[src/rtl/ay_port_seq.sv]
// ay_port_seq: turns AY-3-8910 register read/write requests into BK-0011M XT5 port transactions.
// Latency: acceptance edge to rsp_valid is 2*(SETUP_CYC+STB_CYC+HOLD_CYC)+1 cycles, or half+1 on an address-cache hit.
// Backpressure: req_ready is high only while idle; req_valid is ignored while busy and must be held until accepted.
//
// Ports:
//   clk, rst                  clock, synchronous active-high reset
//   req_valid/req_ready       request handshake; req_rd, req_addr, req_wdata captured on acceptance
//   rsp_valid, rsp_rdata      one-cycle completion pulse, read result (held between reads)
//   XT5_out_pin, XT5_in_pin   inverted port data pins (upper output byte always 8'hFF)
//   nSEL2, STROBE, DOUT, nWRTBT, busy   port control lines and activity flag
// Optional feature: define AY_ADDR_CACHE_EN to skip the address phase when the AY
// register number matches the one latched by the previous address phase.
//
// All outputs come from flops loaded with the decode of the current state, so
// the pins trail the internal state by one cycle. req_ready is the exception:
// it is loaded from the next state so that it drops on the acceptance edge.

module ay_port_seq #(
    parameter int unsigned SETUP_CYC = 2,
    parameter int unsigned STB_CYC   = 4,
    parameter int unsigned HOLD_CYC  = 2
) (
    input  logic        clk,
    input  logic        rst,
    input  logic        req_valid,
    output logic        req_ready,
    input  logic        req_rd,
    input  logic [3:0]  req_addr,
    input  logic [7:0]  req_wdata,
    output logic        rsp_valid,
    output logic [7:0]  rsp_rdata,
    output logic [15:0] XT5_out_pin,
    input  logic [15:0] XT5_in_pin,
    output logic        nSEL2,
    output logic        STROBE,
    output logic        DOUT,
    output logic        nWRTBT,
    output logic        busy
);

    typedef enum logic [2:0] {
        ST_IDLE,
        ST_A_SETUP,
        ST_A_STB,
        ST_A_HOLD,
        ST_X_SETUP,
        ST_X_STB,
        ST_X_HOLD
    } state_t;

    // Down-counter reload values: a state lasting N cycles is entered with N-1.
    localparam logic [3:0] SETUP_LD = 4'(SETUP_CYC - 1);
    localparam logic [3:0] STB_LD   = 4'(STB_CYC - 1);
    localparam logic [3:0] HOLD_LD  = 4'(HOLD_CYC - 1);

    state_t      state_q, state_d;
    logic [3:0]  cnt_q, cnt_d;

    logic        rd_q, rd_d;
    logic [3:0]  addr_q, addr_d;
    logic [7:0]  wdata_q, wdata_d;

    logic        req_ready_q, req_ready_d;
    logic        fin_q, fin_d;          // state just entered IDLE from X_HOLD
    logic        cap_q, cap_d;          // pins are showing the last X_STB cycle of a read
    logic [15:0] pins_q, pins_d;
    logic        nsel2_q, nsel2_d;
    logic        strobe_q, strobe_d;
    logic        dout_q, dout_d;
    logic        nwrtbt_q, nwrtbt_d;
    logic        busy_q, busy_d;
    logic        rsp_valid_q, rsp_valid_d;
    logic [7:0]  rsp_rdata_q, rsp_rdata_d;

    logic        accept;
    logic        phase_done;
    logic        cache_hit;
    logic [7:0]  in_hi_unused;

    assign accept       = req_valid && req_ready_q;
    assign phase_done   = (cnt_q == 4'd0);
    assign in_hi_unused = XT5_in_pin[15:8];

`ifdef AY_ADDR_CACHE_EN
    logic [3:0] last_addr_q, last_addr_d;
    logic       cache_vld_q, cache_vld_d;

    // The AY keeps its latched register number until the next LADDR, so the
    // cache only records addresses whose address phase actually completed.
    always_comb begin
        last_addr_d = last_addr_q;
        cache_vld_d = cache_vld_q;
        if (state_q == ST_A_HOLD && phase_done) begin
            last_addr_d = addr_q;
            cache_vld_d = 1'b1;
        end
    end

    always_ff @(posedge clk) begin
        if (rst) begin
            last_addr_q <= 4'h0;
            cache_vld_q <= 1'b0;
        end else begin
            last_addr_q <= last_addr_d;
            cache_vld_q <= cache_vld_d;
        end
    end

    assign cache_hit = cache_vld_q && (req_addr == last_addr_q);
`else
    assign cache_hit = 1'b0;
`endif

    // State register
    always_ff @(posedge clk) begin
        if (rst) begin
            state_q <= ST_IDLE;
            cnt_q   <= 4'h0;
        end else begin
            state_q <= state_d;
            cnt_q   <= cnt_d;
        end
    end

    // Next state and phase counter
    always_comb begin
        state_d = state_q;
        cnt_d   = cnt_q;
        case (state_q)
            ST_IDLE:    if (accept) state_d = cache_hit ? ST_X_SETUP : ST_A_SETUP;
            ST_A_SETUP: if (phase_done) state_d = ST_A_STB;
            ST_A_STB:   if (phase_done) state_d = ST_A_HOLD;
            ST_A_HOLD:  if (phase_done) state_d = ST_X_SETUP;
            ST_X_SETUP: if (phase_done) state_d = ST_X_STB;
            ST_X_STB:   if (phase_done) state_d = ST_X_HOLD;
            ST_X_HOLD:  if (phase_done) state_d = ST_IDLE;
            default:    state_d = ST_IDLE;
        endcase

        if (state_d != state_q) begin
            case (state_d)
                ST_A_SETUP, ST_X_SETUP: cnt_d = SETUP_LD;
                ST_A_STB,   ST_X_STB:   cnt_d = STB_LD;
                ST_A_HOLD,  ST_X_HOLD:  cnt_d = HOLD_LD;
                default:                cnt_d = 4'h0;
            endcase
        end else if (!phase_done) begin
            cnt_d = cnt_q - 4'd1;
        end
    end

    // Output decode; the result is registered below
    always_comb begin
        pins_d   = 16'hFFFF;
        nsel2_d  = 1'b1;
        strobe_d = 1'b0;
        dout_d   = 1'b1;
        nwrtbt_d = 1'b1;
        busy_d   = 1'b0;
        case (state_q)
            ST_A_SETUP, ST_A_STB, ST_A_HOLD: begin
                pins_d   = {8'hFF, ~{4'h0, addr_q}};
                nsel2_d  = 1'b0;
                nwrtbt_d = 1'b0;
                busy_d   = 1'b1;
                strobe_d = (state_q == ST_A_STB);
            end
            ST_X_SETUP, ST_X_STB, ST_X_HOLD: begin
                nsel2_d  = 1'b0;
                busy_d   = 1'b1;
                strobe_d = (state_q == ST_X_STB);
                if (rd_q) begin
                    dout_d = 1'b0;   // pins stay released so the AY can drive them
                end else begin
                    pins_d = {8'hFF, ~wdata_q};
                end
            end
            default: ;
        endcase

        fin_d       = (state_q == ST_X_HOLD) && phase_done;
        cap_d       = (state_q == ST_X_STB) && phase_done && rd_q;
        rsp_valid_d = fin_q;
        // Sampled at the end of the last strobe cycle seen on the pins.
        rsp_rdata_d = cap_q ? ~XT5_in_pin[7:0] : rsp_rdata_q;
        req_ready_d = (state_d == ST_IDLE);
    end

    // Request capture
    always_comb begin
        rd_d    = rd_q;
        addr_d  = addr_q;
        wdata_d = wdata_q;
        if (accept) begin
            rd_d    = req_rd;
            addr_d  = req_addr;
            wdata_d = req_wdata;
        end
    end

    always_ff @(posedge clk) begin
        if (rst) begin
            rd_q        <= 1'b0;
            addr_q      <= 4'h0;
            wdata_q     <= 8'h00;
            req_ready_q <= 1'b1;
            fin_q       <= 1'b0;
            cap_q       <= 1'b0;
            pins_q      <= 16'hFFFF;
            nsel2_q     <= 1'b1;
            strobe_q    <= 1'b0;
            dout_q      <= 1'b1;
            nwrtbt_q    <= 1'b1;
            busy_q      <= 1'b0;
            rsp_valid_q <= 1'b0;
            rsp_rdata_q <= 8'h00;
        end else begin
            rd_q        <= rd_d;
            addr_q      <= addr_d;
            wdata_q     <= wdata_d;
            req_ready_q <= req_ready_d;
            fin_q       <= fin_d;
            cap_q       <= cap_d;
            pins_q      <= pins_d;
            nsel2_q     <= nsel2_d;
            strobe_q    <= strobe_d;
            dout_q      <= dout_d;
            nwrtbt_q    <= nwrtbt_d;
            busy_q      <= busy_d;
            rsp_valid_q <= rsp_valid_d;
            rsp_rdata_q <= rsp_rdata_d;
        end
    end

    assign req_ready   = req_ready_q;
    assign rsp_valid   = rsp_valid_q;
    assign rsp_rdata   = rsp_rdata_q;
    assign XT5_out_pin = pins_q;
    assign nSEL2       = nsel2_q;
    assign STROBE      = strobe_q;
    assign DOUT        = dout_q;
    assign nWRTBT      = nwrtbt_q;
    assign busy        = busy_q;

endmodule

[config.mk]
export PLATFORM = asap7
export DESIGN_NAME = ay_port_seq
export DESIGN_NICKNAME = d
export VERILOG_FILES = /design/src/rtl/ay_port_seq.sv
export SDC_FILE = /design/constraint.sdc
export NUM_CORES = 1
export LEC_CHECK = 0
export BUFFER_PORTS_ARGS = -buffer_cell BUFx2_ASAP7_75t_R
export CELL_PAD_IN_SITES_DETAIL_PLACEMENT = 1
export CELL_PAD_IN_SITES_GLOBAL_PLACEMENT = 1
export CORE_ASPECT_RATIO = 1.75
export CORE_MARGIN = 1
export CORE_UTILIZATION = 43
export CORNER = TC
export CTS_CLUSTER_DIAMETER = 5
export DETAILED_ROUTE_END_ITERATION = 6
export HOLD_SLACK_MARGIN = 6.0
export PLACE_DENSITY_LB_ADDON = 0.1
export SYNTH_ARGS = -nofsm -noshare
export SYNTH_HDL_FRONTEND = slang
export SYNTH_SLANG_ARGS = --single-unit
[constraint.sdc]
# times in ps, capacitances in fF
create_clock -name clk -period 400 [get_ports clk]
set_input_delay 80 -clock clk [delete_from_list [all_inputs] [get_ports clk]]
set_output_delay 80 -clock clk [all_outputs]
set_load 2 [all_outputs]
; ---- Word level (Yosys, flattened, before mapping)
; Cells that the tools add are included.
[op_classes]
add_sub_neg = 1
eq_ne = 14
mux = 18
bitwise_logic = 4
n_reduce_logical = 13
[op_table]
columns = cell, count
row1 = 3-bit two-way mux, 7
row2 = 3-bit case mux with 7 select lines, 1
row3 = "3-bit equality test, second input constant", 6
row4 = 8-bit NOT, 2
row5 = 8-bit case mux with 2 select lines, 1
row6 = "3-bit by 2-bit equality test with 1-bit output, second input constant", 4
row7 = 4-bit two-way mux, 2
row8 = 8-bit two-way mux, 1
row9 = 4-bit NOT with 8-bit output, 1
row10 = "3-bit by 1-bit equality test with 1-bit output, second input constant", 2
row11 = 3-bit logical NOT, 2
row12 = 3-bit OR reduction, 2
row13 = 6-bit OR reduction, 1
row14 = 1-bit logical AND, 4
row15 = 4-bit logical NOT, 1
row16 = 1-bit two-way mux, 4
row17 = 2-bit case mux with 2 select lines, 1
row18 = 2-bit OR reduction, 2
row19 = 4-bit OR reduction, 1
row20 = "4-bit by 1-bit subtractor with 4-bit output, second input constant", 1
row21 = 3-bit != test, 1
row22 = "2-bit by 1-bit != test with 1-bit output, second input constant", 1
row23 = 1-bit case mux with 2 select lines, 1
row24 = 1-bit NOT, 1
[word_totals]
regBits = 53
in_bits = 32
out_inout_bits = 31

; ---- Logic depth before layout (Yosys ltp)
; Gate-level depths: netlist (run 1).
[logic_depth]
ltp_word = 7
mapped_depth = 6
mapped_depth_nobuf = 4

; ---- Worst setup path before layout (run 1)
; No wires, ideal clock.
[synth_timing]
path_type = register -> register
from = reg cnt_q[0]
to = reg cnt_q[0]
arrival_time_ps = 201.5
required_time_ps = 378.9
path_slack_ps = 177.4
path_stages_with_launch = 6
path_buffers = 1
path_cell_list = DFFHQNx1 AND4x2 BUFx6f OA21x2 OR5x1 OAI21x1
[synth_between]
elab_chain_len = 7
word_cells_on_any_way = 22
[synth_lines]
columns = element, line_no
row1 = "start, declared", 57  ; logic [3:0] cnt_q, cnt_d;
row2 = "start signal, assigned", 121  ; cnt_q <= cnt_d;
row3 = 4-bit logical NOT, 81  ; assign phase_done = (cnt_q == 4'd0);
row4 = "3-bit two-way mux, or another cell as far along", 136  ; ST_X_HOLD: if (phase_done) state_d = ST_IDLE;
row5 = 3-bit case mux with 7 select lines, 129  ; case (state_q)
row6 = "3-bit by 2-bit equality test with 1-bit output, or another cell as far along", 141  ; case (state_d)
row7 = 4-bit OR reduction (no source line) or 2-bit OR reduction (tied branches), --
row8 = 2-bit case mux with 2 select lines, 141
row9 = 4-bit two-way mux, 140  ; if (state_d != state_q) begin
; Parallel ways exist; a longest one is shown, timed or not. The select of a mux whose other input is x is not followed.
; A chain may end at the register's enable or synchronous reset.

; ---- Final worst setup path (run 1)
[layout_timing]
from = reg state_q[1]
to = reg cnt_q[0]
[layout_between]
elab_chain_len = 6
word_cells_on_any_way = 27
[layout_lines]
columns = element, line_no
row1 = "start, declared", 56  ; state_t state_q, state_d;
row2 = "start signal, assigned", 120  ; state_q <= state_d;
row3 = "3-bit equality test, or another cell as far along", 129
row4 = 3-bit case mux with 7 select lines, 129
row5 = "3-bit by 2-bit equality test with 1-bit output, or another cell as far along", 141
row6 = 4-bit OR reduction (no source line) or 2-bit OR reduction (tied branches), --
row7 = 2-bit case mux with 2 select lines, 141
row8 = 4-bit two-way mux, 140
; Parallel ways exist; a longest one is shown, timed or not.

==> flow_results.xml, run 1 <==
<?xml version="1.0" encoding="UTF-8"?>
<metrics>
  <group name="clocking">
    <metric name="cts-htree-levels" unit="">2</metric>
    <metric name="ctsRootBufferMaster" unit="">BUFx2_ASAP7_75t_R</metric>
    <metric name="clk_transition_reported_paths" unit="ps">40</metric>
    <metric name="tritoncts" unit="">done</metric>
    <metric name="worstSkewPairLatency" unit="ps">56</metric>
    <metric name="cts-buffers-inserted" unit="">5</metric>
    <metric name="number_of_hold_buffers_added_after_cts" unit="">0</metric>
    <metric name="post_cts.resized_instances" unit="">0</metric>
    <metric name="max-clock-path-buffers" unit="">2</metric>
    <metric name="cts_post_setup_buffers_inserted" unit="">0</metric>
    <metric name="clock_sinks" unit="">45</metric>
  </group>
  <group name="hold_path">
    <metric name="worstHoldPathType" unit="">in2reg</metric>
  </group>
  <group name="power_and_ir_drop">
    <metric name="peakVddDrop" unit="mV">2.44</metric>
    <metric name="leakage" unit="nW">27.2</metric>
    <metric name="power.density_cell_area" unit="mW/mm2">12100</metric>
  </group>
  <group name="routing">
    <metric name="detail_route.iter0.violations" unit="">73</metric>
    <metric name="ant_nets" unit="">0</metric>
    <metric name="drt_pass1_iterations" unit="">2</metric>
    <metric name="drc" unit="">0</metric>
    <metric name="via_count" unit="">1839</metric>
    <metric name="drt-total-wl" unit="um">491</metric>
    <metric name="route.detailed.wl_per_inst" unit="um">1.46</metric>
    <metric name="routed_via_density" unit="">5.46</metric>
  </group>
  <group name="critical_path">
    <metric name="setup.worst_path.end" unit="">cnt_q[0]</metric>
    <metric name="slowest_stage" unit="">DFFHQNx1_ASAP7_75t_R</metric>
    <metric name="worstReg2RegEnd" unit="">cnt_q[0]</metric>
    <metric name="path_cells" unit="">AND3x1 -&gt; AO32x1 -&gt; OR5x1 -&gt; OAI21x1</metric>
    <metric name="critPathMaxStageDelay" unit="ps">107</metric>
    <metric name="critPathMaxFanout" unit="">13</metric>
    <metric name="criticalPathCategory" unit="">reg2reg</metric>
    <metric name="required" unit="ps">446</metric>
    <metric name="critical_path.reg2reg.startpoint" unit="">state_q[1]</metric>
    <metric name="setup.reg_to_reg.worst_slack" unit="ps">140</metric>
    <metric name="critical_path_start_type" unit="">flop</metric>
    <metric name="start_point_of_the_critical_path" unit="">state_q[1]</metric>
    <metric name="timing.critical_path.arrival" unit="ps">306</metric>
    <metric name="r2r.worst_path.cells" unit="">4</metric>
    <metric name="crit_path_end_kind" unit="">flop</metric>
  </group>
  <group name="global_route">
    <metric name="grt-ovfl-total" unit="">0</metric>
    <metric name="grt_first_pass_wirelength" unit="um">806</metric>
    <metric name="via_count_of_the_first_global_routing_pass" unit="">1885</metric>
    <metric name="global_route.usage.total" unit="">0.0613</metric>
    <metric name="maximum_number_of_pins_on_one_net_before_global_route_repair" unit="">28</metric>
  </group>
  <group name="place">
    <metric name="place_congestion" unit="">0.523</metric>
    <metric name="dp_hpwl" unit="um">382</metric>
    <metric name="portBuffers" unit="">46</metric>
    <metric name="pre_cts_slack" unit="ps">135</metric>
  </group>
  <group name="sta">
    <metric name="max_clk_rate" unit="MHz">3840</metric>
    <metric name="setup-tns-final" unit="ps">0</metric>
    <metric name="final.hold.worst_slack" unit="ps">45.1</metric>
    <metric name="finalCritPeriodShare" unit="">0.651</metric>
    <metric name="rsz0062_at_grt" unit="">no</metric>
    <metric name="fin_crit" unit="ps">260</metric>
    <metric name="slew_headroom" unit="">0.470</metric>
    <metric name="fin_skew" unit="ps">6.13</metric>
    <metric name="fin_ws" unit="ps">140</metric>
    <metric name="report.final.hold_viol_count" unit="">0</metric>
    <metric name="worst_slew_pin_slew" unit="ps">170</metric>
    <metric name="setup-violations-final" unit="">0</metric>
    <metric name="final-max-slew-violation-count" unit="">0</metric>
  </group>
  <group name="logic_synthesis">
    <metric name="syn_area_per_cell" unit="um2">0.127</metric>
    <metric name="yosys-top-cells-count" unit="">DFFHQNx1_ASAP7_75t_R (45), INVx1_ASAP7_75t_R (41), NAND2x1_ASAP7_75t_R (25)</metric>
    <metric name="ys_flop_type" unit="">DFFHQNx1_ASAP7_75t_R</metric>
    <metric name="synthCells" unit="">220</metric>
    <metric name="synth_seq_area_share" unit="">0.469</metric>
    <metric name="yosysWarningCount" unit="">1</metric>
    <metric name="syn-cell-area" unit="um2">28.0</metric>
    <metric name="synthMostInstantiatedCell" unit="">DFFHQNx1_ASAP7_75t_R</metric>
    <metric name="synth.lib_cells_used.distinct" unit="">27</metric>
    <metric name="post_synth_main_area_contributors" unit="">DFFHQNx1_ASAP7_75t_R (47%), OA211x2_ASAP7_75t_R (9.6%), NAND2x1_ASAP7_75t_R (7.8%)</metric>
    <metric name="synth_largest_area_cell" unit="">DFFHQNx1_ASAP7_75t_R</metric>
    <metric name="synth_seq_cells" unit="">45</metric>
    <metric name="synth_top_cell_area_share" unit="">0.469</metric>
    <metric name="synthArstFlopShare" unit="">0</metric>
  </group>
  <group name="layout">
    <metric name="drive_above_1_share" unit="">0.363</metric>
    <metric name="finalNetCount" unit="">290</metric>
    <metric name="layout.filler_cells" unit="">474</metric>
    <metric name="antenna-diode-count" unit="">0</metric>
    <metric name="layout.area.seq" unit="um2">13.1</metric>
    <metric name="areaGrowthSynthToFinish" unit="%">17.6</metric>
    <metric name="multiInputGateArea" unit="um2">11.0</metric>
  </group>
  <group name="die">
    <metric name="floorplan.initialDensity" unit="">0.440</metric>
    <metric name="design.die.area" unit="um2">103</metric>
    <metric name="chipWidth" unit="um">8.10</metric>
    <metric name="std_cell_rows" unit="">39</metric>
    <metric name="core-area" unit="um2">63.7</metric>
    <metric name="ios" unit="">63</metric>
    <metric name="die_h" unit="um">12.7</metric>
  </group>
  <group name="outcome">
    <metric name="run_status" unit="">completed</metric>
  </group>
  <group name="job">
    <metric name="drv_cap" unit="">0</metric>
  </group>
</metrics>
==> flip-flops by register name, indices dropped and copies added (netlist names), 3 cells and up <==
name	flops
XT5_out_pin	8
addr_q	4
cnt_q	4
rsp_rdata	8
state_q	3
wdata_q	8
==> cells by family after synthesis <==
group | share of synthesized area
xor+xnor | 0.00573
flops | 0.469
compound gates | 0.194
simple gates | 0.193
buf+inv | 0.137
other cells | 0.00156
==> worst min-delay path by stage <==
stage           from    endpoint  slack, ps  cells past startpoint
2_1_floorplan  fin_q   rsp_valid         49                      1
3_3_place_gp   fin_q   rsp_valid         49                      1
3_5_place_dp   fin_q   rsp_valid         50                      1
4_1_cts          rst  state_q[1]         44                      2
5_1_grt          rst  state_q[1]         42                      2
6_report         rst  state_q[1]         45                      2
==> area by class of cell <==
cell class / instances / share of cell area
tie: 8 / 0.0106
sequential: 45 / 0.399
tap: 78 / 0.0691
clock buffer: 8 / 0.0257
multi-input combinational: 108 / 0.334
inverter: 44 / 0.0602
timing repair buffer: 46 / 0.102
==> per-layer routing <==
metal  track usage  vias to the layer above  wire [um]
M1               -                      767          -
M2           0.115                      952        174
M3           0.129                       75        254
M4          0.0204                       45         27
M5          0.0359                        0         34
M6               0                        0          0
M7               0                        -          0
==> cells in the final DEF, fill, tap and decap left out, drive strengths merged <==
cell and instances:
BUF 54, DFFHQN 45, INV 44, NAND2 25, OA211 23, AO21 10, NOR2 10, TIEHI 8
OR2 7, AO221 5, AND4 5, OR3 4, OAI21 4, AND3 4, AND2 2, AO32 2
OA21 2, AOI21 2, NAND3 1, XOR2 1, OR5 1
==> power by group <==
part           internal (mW)  total, mW  switching (mW)
Combinational         0.0612      0.131          0.0694
Clock                 0.0360     0.0775          0.0415
Sequential             0.170      0.192          0.0218
==> critical path, delay by kind of cell (launching register included) <==
family | cells | cell delay, ps
flops | 1 | 107
simple gates | 2 | 91
compound gates | 2 | 50
==> through the flow <==
stage | util | instance area (um2) | power [mW] | instances
finish | 0.517 | 32.9 | 0.400 | 337
detailed placement | 0.504 | 32.1 | 0.330 | 329
CTS | 0.517 | 32.9 | 0.403 | 337
floorplan | - | 28.3 | 0.318 | 227
global route | 0.517 | 32.9 | 0.415 | 337
global placement | 0.504 | 32.1 | 0.329 | 329
Power figures use the tool's default switching activity.
==> run 2: changes to the inputs <==
Settings changed: CORE_UTILIZATION 43 to 40.
Clock period 400 ps to 251 ps, I/O delays scaled along.
==> flow_results.xml, run 2 (synthesis gave the netlist of run 1 again) <==
<?xml version="1.0" encoding="UTF-8"?>
<metrics>
  <group name="layout">
    <metric name="finalNetCount" unit="">297</metric>
    <metric name="most-common-layout-cells" unit="">BUFx2_ASAP7_75t_R (47), DFFHQNx1_ASAP7_75t_R (45), INVx1_ASAP7_75t_R (41)</metric>
    <metric name="areaGrowthSynthToFinish" unit="%">19.7</metric>
    <metric name="antenna-diode-count" unit="">0</metric>
    <metric name="layout.filler_cells" unit="">483</metric>
    <metric name="drive_above_1_share" unit="">0.380</metric>
    <metric name="mostFrequentLayoutCell" unit="">BUFx2_ASAP7_75t_R</metric>
    <metric name="design_area" unit="um2">33.5</metric>
  </group>
  <group name="global_route">
    <metric name="via_count_of_the_first_global_routing_pass" unit="">1893</metric>
    <metric name="grt_first_pass_wirelength" unit="um">837</metric>
    <metric name="global_route.usage.total" unit="">0.0624</metric>
    <metric name="maximum_number_of_pins_on_one_net_before_global_route_repair" unit="">28</metric>
    <metric name="grt-ovfl-total" unit="">0</metric>
  </group>
  <group name="sta">
    <metric name="fin_crit" unit="ps">234</metric>
    <metric name="report.final.hold_viol_count" unit="">0</metric>
    <metric name="setup-violations-final" unit="">0</metric>
    <metric name="rsz0062_at_grt" unit="">no</metric>
    <metric name="setup-tns-final" unit="ps">0</metric>
    <metric name="finalCritPeriodShare" unit="">0.932</metric>
    <metric name="fin_ws" unit="ps">17.2</metric>
    <metric name="slew_headroom" unit="">0.590</metric>
    <metric name="final-max-slew-violation-count" unit="">0</metric>
    <metric name="fin_skew" unit="ps">2.67</metric>
    <metric name="worst_slew_pin_slew" unit="ps">131</metric>
    <metric name="max_clk_rate" unit="MHz">4280</metric>
  </group>
  <group name="routing">
    <metric name="drt_pass1_iterations" unit="">3</metric>
    <metric name="routed_via_density" unit="">5.34</metric>
    <metric name="drt-total-wl" unit="um">508</metric>
    <metric name="drc" unit="">0</metric>
    <metric name="detail_route.iter0.violations" unit="">22</metric>
    <metric name="ant_nets" unit="">0</metric>
    <metric name="via_count" unit="">1847</metric>
    <metric name="route.detailed.wl_per_inst" unit="um">1.47</metric>
  </group>
  <group name="critical_path">
    <metric name="critical_path.top_delay_family" unit="">simple AND/OR/NAND/NOR gates</metric>
    <metric name="critPathMaxStageDelay" unit="ps">66</metric>
    <metric name="crit_path_end_kind" unit="">flop</metric>
    <metric name="worstPathBufferInverterCount" unit="">0</metric>
    <metric name="required" unit="ps">297</metric>
    <metric name="path_cells" unit="">AND4x2 -&gt; AO32x1 -&gt; OR2x2 -&gt; OA211x2</metric>
    <metric name="timing.critical_path.arrival" unit="ps">280</metric>
    <metric name="critical_path_start_type" unit="">flop</metric>
    <metric name="slowest_stage" unit="">DFFHQNx1_ASAP7_75t_R</metric>
    <metric name="critPathMaxFanout" unit="">12</metric>
    <metric name="criticalPathCategory" unit="">reg2reg</metric>
  </group>
  <group name="die">
    <metric name="std_cell_rows" unit="">40</metric>
    <metric name="core-area" unit="um2">67.7</metric>
    <metric name="design.die.area" unit="um2">109</metric>
    <metric name="chipWidth" unit="um">8.32</metric>
    <metric name="ios" unit="">63</metric>
    <metric name="floorplan.initialDensity" unit="">0.414</metric>
    <metric name="die_h" unit="um">13.1</metric>
  </group>
  <group name="clocking">
    <metric name="max-clock-path-buffers" unit="">2</metric>
    <metric name="cts-htree-levels" unit="">2</metric>
    <metric name="cts_post_setup_buffers_inserted" unit="">0</metric>
    <metric name="clock_sinks" unit="">45</metric>
    <metric name="tritoncts" unit="">done</metric>
    <metric name="worstSkewPairLatency" unit="ps">56</metric>
    <metric name="cts-buffers-inserted" unit="">5</metric>
    <metric name="number_of_hold_buffers_added_after_cts" unit="">0</metric>
    <metric name="clk_transition_reported_paths" unit="ps">24</metric>
    <metric name="post_cts.resized_instances" unit="">0</metric>
    <metric name="ctsRootBufferMaster" unit="">BUFx4_ASAP7_75t_R</metric>
  </group>
  <group name="power_and_ir_drop">
    <metric name="leakage" unit="nW">28.0</metric>
    <metric name="fin_total_pwr" unit="mW">0.641</metric>
    <metric name="peakVddDrop" unit="mV">4.30</metric>
    <metric name="power.density_cell_area" unit="mW/mm2">19100</metric>
  </group>
  <group name="outcome">
    <metric name="run_status" unit="">completed</metric>
  </group>
  <group name="hold_path">
    <metric name="worstHoldPathType" unit="">in2reg</metric>
  </group>
  <group name="place">
    <metric name="place_congestion" unit="">0.527</metric>
    <metric name="placed_inst_area" unit="um2">32.7</metric>
    <metric name="portBuffers" unit="">46</metric>
    <metric name="dp_hpwl" unit="um">390</metric>
    <metric name="pre_cts_slack" unit="ps">17.0</metric>
  </group>
  <group name="job">
    <metric name="drv_cap" unit="">0</metric>
  </group>
</metrics>
## run 2: changes by cell type in the layout (fill, tap and decap cells not counted), sizes merged
cell | previous run | this run
INV | 44 | 45
BUF | 54 | 60
## run 2: power breakdown
group | total (mW) | switching, mW | internal [mW]
registers | 0.293 | 0.0215 | 0.272
logic | 0.234 | 0.127 | 0.108
clock network | 0.114 | 0.0652 | 0.0489
## run 2: worst paths after layout
path                 to  depth (start not counted)    startpoint  slack [ps]
max            cnt_q[1]                          4      cnt_q[3]          17
min          wdata_q[0]                          2  req_wdata[0]          23
max reg2reg    cnt_q[1]                          4      cnt_q[3]          17
min reg2reg   rsp_valid                          1         fin_q          49
## run 2: cell type report
class	count	area (um2)	area share
multi-input combinational	108	11.0	0.328
timing repair buffer	53	3.97	0.118
tie	8	0.350	0.0104
sequential	45	13.1	0.391
clock buffer	7	0.700	0.0209
inverter	44	1.98	0.0592
tap	80	2.33	0.0696
clock inverter	1	0.0729	0.00217
## run 2: metrics by stage
step                hold slack, ps  utilization  std cells
floorplan                     48.9            -        227
global placement              50.0        0.484        338
detailed placement            50.4        0.484        338
CTS                           21.6        0.495        346
global route                  19.5        0.495        346
finish                        23.1        0.495        346
## run 2: routing by layer
layer	up-vias	routed length, um	track usage
M7	-	0	0
M6	0	0	0
M5	0	38	0.0386
M4	42	36	0.0245
M3	78	256	0.130
M2	946	176	0.114
M1	781	-	-
==> run 3: changes to the inputs <==
Settings changed: ABC_AREA set to 1, CORE_UTILIZATION 40 to 41, GPL_ROUTABILITY_DRIVEN set to 1.
==> flow_results.xml, run 3 <==
<?xml version="1.0" encoding="UTF-8"?>
<metrics>
  <group name="die">
    <metric name="core-area" unit="um2">73.5</metric>
    <metric name="ios" unit="">63</metric>
    <metric name="design.die.area" unit="um2">115</metric>
    <metric name="floorplan.initialDensity" unit="">0.418</metric>
    <metric name="chipWidth" unit="um">8.54</metric>
    <metric name="die_h" unit="um">13.4</metric>
    <metric name="std_cell_rows" unit="">42</metric>
  </group>
  <group name="critical_path">
    <metric name="critical_path_start_type" unit="">flop</metric>
    <metric name="critical_path.top_delay_family" unit="">simple AND/OR/NAND/NOR gates</metric>
    <metric name="slowest_stage" unit="">DFFHQNx1_ASAP7_75t_R</metric>
    <metric name="r2r.worst_path.cells" unit="">9</metric>
    <metric name="critPathMaxStageDelay" unit="ps">66</metric>
    <metric name="setup.reg_to_reg.worst_slack" unit="ps">11</metric>
    <metric name="critical_path.reg2reg.startpoint" unit="">cnt_q[0]</metric>
    <metric name="path_cells" unit="">NAND2x2 -&gt; NOR2x2 -&gt; AOI21x1 -&gt; NOR2x2 -&gt; INVx4 -&gt; NAND2x2 -&gt; OAI21x1 -&gt; NAND2x1 -&gt; AOI21x1</metric>
    <metric name="crit_path_end_kind" unit="">flop</metric>
    <metric name="timing.critical_path.arrival" unit="ps">288</metric>
    <metric name="criticalPathCategory" unit="">reg2reg</metric>
    <metric name="critPathMaxFanout" unit="">8</metric>
    <metric name="worstReg2RegEnd" unit="">cnt_q[1]</metric>
    <metric name="required" unit="ps">299</metric>
    <metric name="worstPathBufferInverterCount" unit="">1</metric>
  </group>
  <group name="global_route">
    <metric name="gr-usage-m4" unit="">0.0219</metric>
    <metric name="grt_first_pass_wirelength" unit="um">908</metric>
    <metric name="grt-ovfl-total" unit="">0</metric>
    <metric name="via_count_of_the_first_global_routing_pass" unit="">2062</metric>
    <metric name="gr_util_m2" unit="">0.111</metric>
    <metric name="maximum_number_of_pins_on_one_net_before_global_route_repair" unit="">18</metric>
    <metric name="busiest_layer" unit="">M3</metric>
    <metric name="global_route.usage.total" unit="">0.0641</metric>
    <metric name="grt.m3_usage" unit="">0.144</metric>
  </group>
  <group name="power_and_ir_drop">
    <metric name="leakage" unit="nW">32.0</metric>
    <metric name="switchingPower" unit="mW">0.299</metric>
    <metric name="sw_frac_of_total" unit="">0.383</metric>
    <metric name="peakVddDrop" unit="mV">4.35</metric>
    <metric name="internal_power" unit="mW">0.483</metric>
    <metric name="seqPwrFrac" unit="">0.379</metric>
    <metric name="p_clk_frac" unit="">0.174</metric>
    <metric name="combinational_share_of_power" unit="">0.447</metric>
    <metric name="power.density_cell_area" unit="mW/mm2">21200</metric>
    <metric name="fin_total_pwr" unit="mW">0.782</metric>
  </group>
  <group name="sta">
    <metric name="rsz0062_at_grt" unit="">yes</metric>
    <metric name="final-max-slew-violation-count" unit="">0</metric>
    <metric name="fin_ws" unit="ps">11.3</metric>
    <metric name="worst_slew_pin_slew" unit="ps">135</metric>
    <metric name="fin_skew" unit="ps">3.51</metric>
    <metric name="max_clk_rate" unit="MHz">4170</metric>
    <metric name="finalCritPeriodShare" unit="">0.955</metric>
    <metric name="setup-tns-final" unit="ps">0</metric>
    <metric name="report.final.hold_viol_count" unit="">0</metric>
    <metric name="slew_headroom" unit="">0.577</metric>
    <metric name="setup-violations-final" unit="">0</metric>
    <metric name="final.hold.worst_slack" unit="ps">10.7</metric>
    <metric name="fin_crit" unit="ps">240</metric>
  </group>
  <group name="routing">
    <metric name="drt_pass1_iterations" unit="">2</metric>
    <metric name="ant_nets" unit="">0</metric>
    <metric name="drc" unit="">0</metric>
    <metric name="drt-total-wl" unit="um">537</metric>
    <metric name="route.detailed.wl_per_inst" unit="um">1.44</metric>
    <metric name="routed_via_density" unit="">5.12</metric>
    <metric name="via_count" unit="">1906</metric>
    <metric name="detail_route.iter0.violations" unit="">52</metric>
  </group>
  <group name="logic_synthesis">
    <metric name="yosys-top-cells-count" unit="">DFFHQNx1_ASAP7_75t_R (45), INVx1_ASAP7_75t_R (45), NAND2x1_ASAP7_75t_R (25)</metric>
    <metric name="synthCells" unit="">236</metric>
    <metric name="synth.lib_cells_used.distinct" unit="">30</metric>
    <metric name="synth_seq_cells" unit="">45</metric>
    <metric name="syn-cell-area" unit="um2">30.7</metric>
    <metric name="synthArstFlopShare" unit="">0</metric>
    <metric name="synth_largest_area_cell" unit="">DFFHQNx1_ASAP7_75t_R</metric>
    <metric name="ys_flop_type" unit="">DFFHQNx1_ASAP7_75t_R</metric>
    <metric name="synth_top_cell_area_share" unit="">0.428</metric>
    <metric name="syn_area_per_cell" unit="um2">0.130</metric>
    <metric name="post_synth_main_area_contributors" unit="">DFFHQNx1_ASAP7_75t_R (43%), NAND2x1_ASAP7_75t_R (7.1%), INVx1_ASAP7_75t_R (6.4%)</metric>
    <metric name="synth_seq_area_share" unit="">0.428</metric>
    <metric name="yosysWarningCount" unit="">1</metric>
  </group>
  <group name="hold_path">
    <metric name="whs_path_depth" unit="">2</metric>
    <metric name="hold_start" unit="">rst</metric>
    <metric name="worstHoldPathType" unit="">in2reg</metric>
    <metric name="timing.hold.worst_endpoint" unit="">rsp_valid</metric>
  </group>
  <group name="place">
    <metric name="portBuffers" unit="">46</metric>
    <metric name="place_congestion" unit="">0.501</metric>
    <metric name="pre_cts_slack" unit="ps">3.63</metric>
    <metric name="placed_cells" unit="">364</metric>
    <metric name="placed_inst_area" unit="um2">35.9</metric>
    <metric name="dp_hpwl" unit="um">432</metric>
  </group>
  <group name="layout">
    <metric name="areaGrowthSynthToFinish" unit="%">20.4</metric>
    <metric name="design_area" unit="um2">37.0</metric>
    <metric name="layout.filler_cells" unit="">542</metric>
    <metric name="antenna-diode-count" unit="">0</metric>
    <metric name="final_util" unit="">0.503</metric>
    <metric name="layout.area.seq" unit="um2">13.1</metric>
    <metric name="most-common-layout-cells" unit="">BUFx2_ASAP7_75t_R (46), DFFHQNx1_ASAP7_75t_R (45), INVx1_ASAP7_75t_R (45)</metric>
    <metric name="mostFrequentLayoutCell" unit="">BUFx2_ASAP7_75t_R</metric>
    <metric name="multiInputGateArea" unit="um2">13.1</metric>
    <metric name="drive_above_1_share" unit="">0.431</metric>
    <metric name="finalNetCount" unit="">319</metric>
    <metric name="finish.cell_count_without_fillers" unit="">372</metric>
  </group>
  <group name="clocking">
    <metric name="worstSkewPairLatency" unit="ps">58</metric>
    <metric name="tritoncts" unit="">done</metric>
    <metric name="max-clock-path-buffers" unit="">2</metric>
    <metric name="clock_sinks" unit="">45</metric>
    <metric name="clk_transition_reported_paths" unit="ps">27</metric>
    <metric name="cts-htree-levels" unit="">2</metric>
    <metric name="cts-buffers-inserted" unit="">5</metric>
    <metric name="cts_post_setup_buffers_inserted" unit="">0</metric>
    <metric name="ctsRootBufferMaster" unit="">BUFx4_ASAP7_75t_R</metric>
  </group>
  <group name="job">
    <metric name="drv_cap" unit="">0</metric>
  </group>
  <group name="outcome">
    <metric name="run_status" unit="">completed</metric>
  </group>
</metrics>
[run 3: power groups by stage]
stage / Combinational [mW] / Clock, mW / Sequential [mW]
global placement: 0.343 / 0 / 0.306
detailed placement: 0.347 / 0 / 0.306
finish: 0.350 / 0.136 / 0.296
floorplan: 0.304 / 0 / 0.307
global route: 0.369 / 0.145 / 0.299
CTS: 0.348 / 0.139 / 0.297
[run 3: worst reg2reg max path, stage delays in order (launching register included)]
cell,delay (ps)
DFFHQNx1_ASAP7_75t_R,66
NAND2x2_ASAP7_75t_R,27
NOR2x2_ASAP7_75t_R,28
AOI21x1_ASAP7_75t_R,25
NOR2x2_ASAP7_75t_R,20
INVx4_ASAP7_75t_R,15
NAND2x2_ASAP7_75t_R,10
OAI21x1_ASAP7_75t_R,14
NAND2x1_ASAP7_75t_R,13
AOI21x1_ASAP7_75t_R,13
[run 3: layout make-up]
type	instances	share of cell area
tie	8	0.00947
inverter	52	0.0659
clock buffer	7	0.0225
sequential	45	0.355
clock inverter	1	0.00276
multi-input combinational	117	0.354
tap	84	0.0663
timing repair buffer	58	0.124
[run 3: worst max path at each step]
stage,to,from,cells after the start
2_1_floorplan,cnt_q[0],cnt_q[0],8
3_3_place_gp,cnt_q[0],cnt_q[0],7
3_5_place_dp,cnt_q[0],cnt_q[0],7
4_1_cts,cnt_q[0],cnt_q[0],7
5_1_grt,cnt_q[1],cnt_q[2],9
6_report,cnt_q[1],cnt_q[0],9
[run 3: metal layers]
layer	up-vias	wire length, um	share of wire
M4	40	36	0.067
M1	815	-	-
M5	0	36	0.067
M7	-	0	0
M3	78	293	0.55
M6	0	0	0
M2	973	170	0.32
[run 3: cells by family (layout without fill, tap and decap cells)]
| kind of cell | count (synthesis) | count (layout) | share of synthesized area |
|---|---|---|---|
| xor+xnor | 2 | 2 | 0.0105 |
| simple gates | 67 | 67 | 0.231 |
| compound gates | 48 | 48 | 0.181 |
| buf+inv | 73 | 118 | 0.149 |
| flops | 45 | 45 | 0.428 |
| other cells | 1 | 8 | 0.00143 |
[run 3: what timing repair did]
item	in CTS	in global routing
endpoints found under the setup margin	0	1
gates resized for setup	0	1
hold buffers	0	0
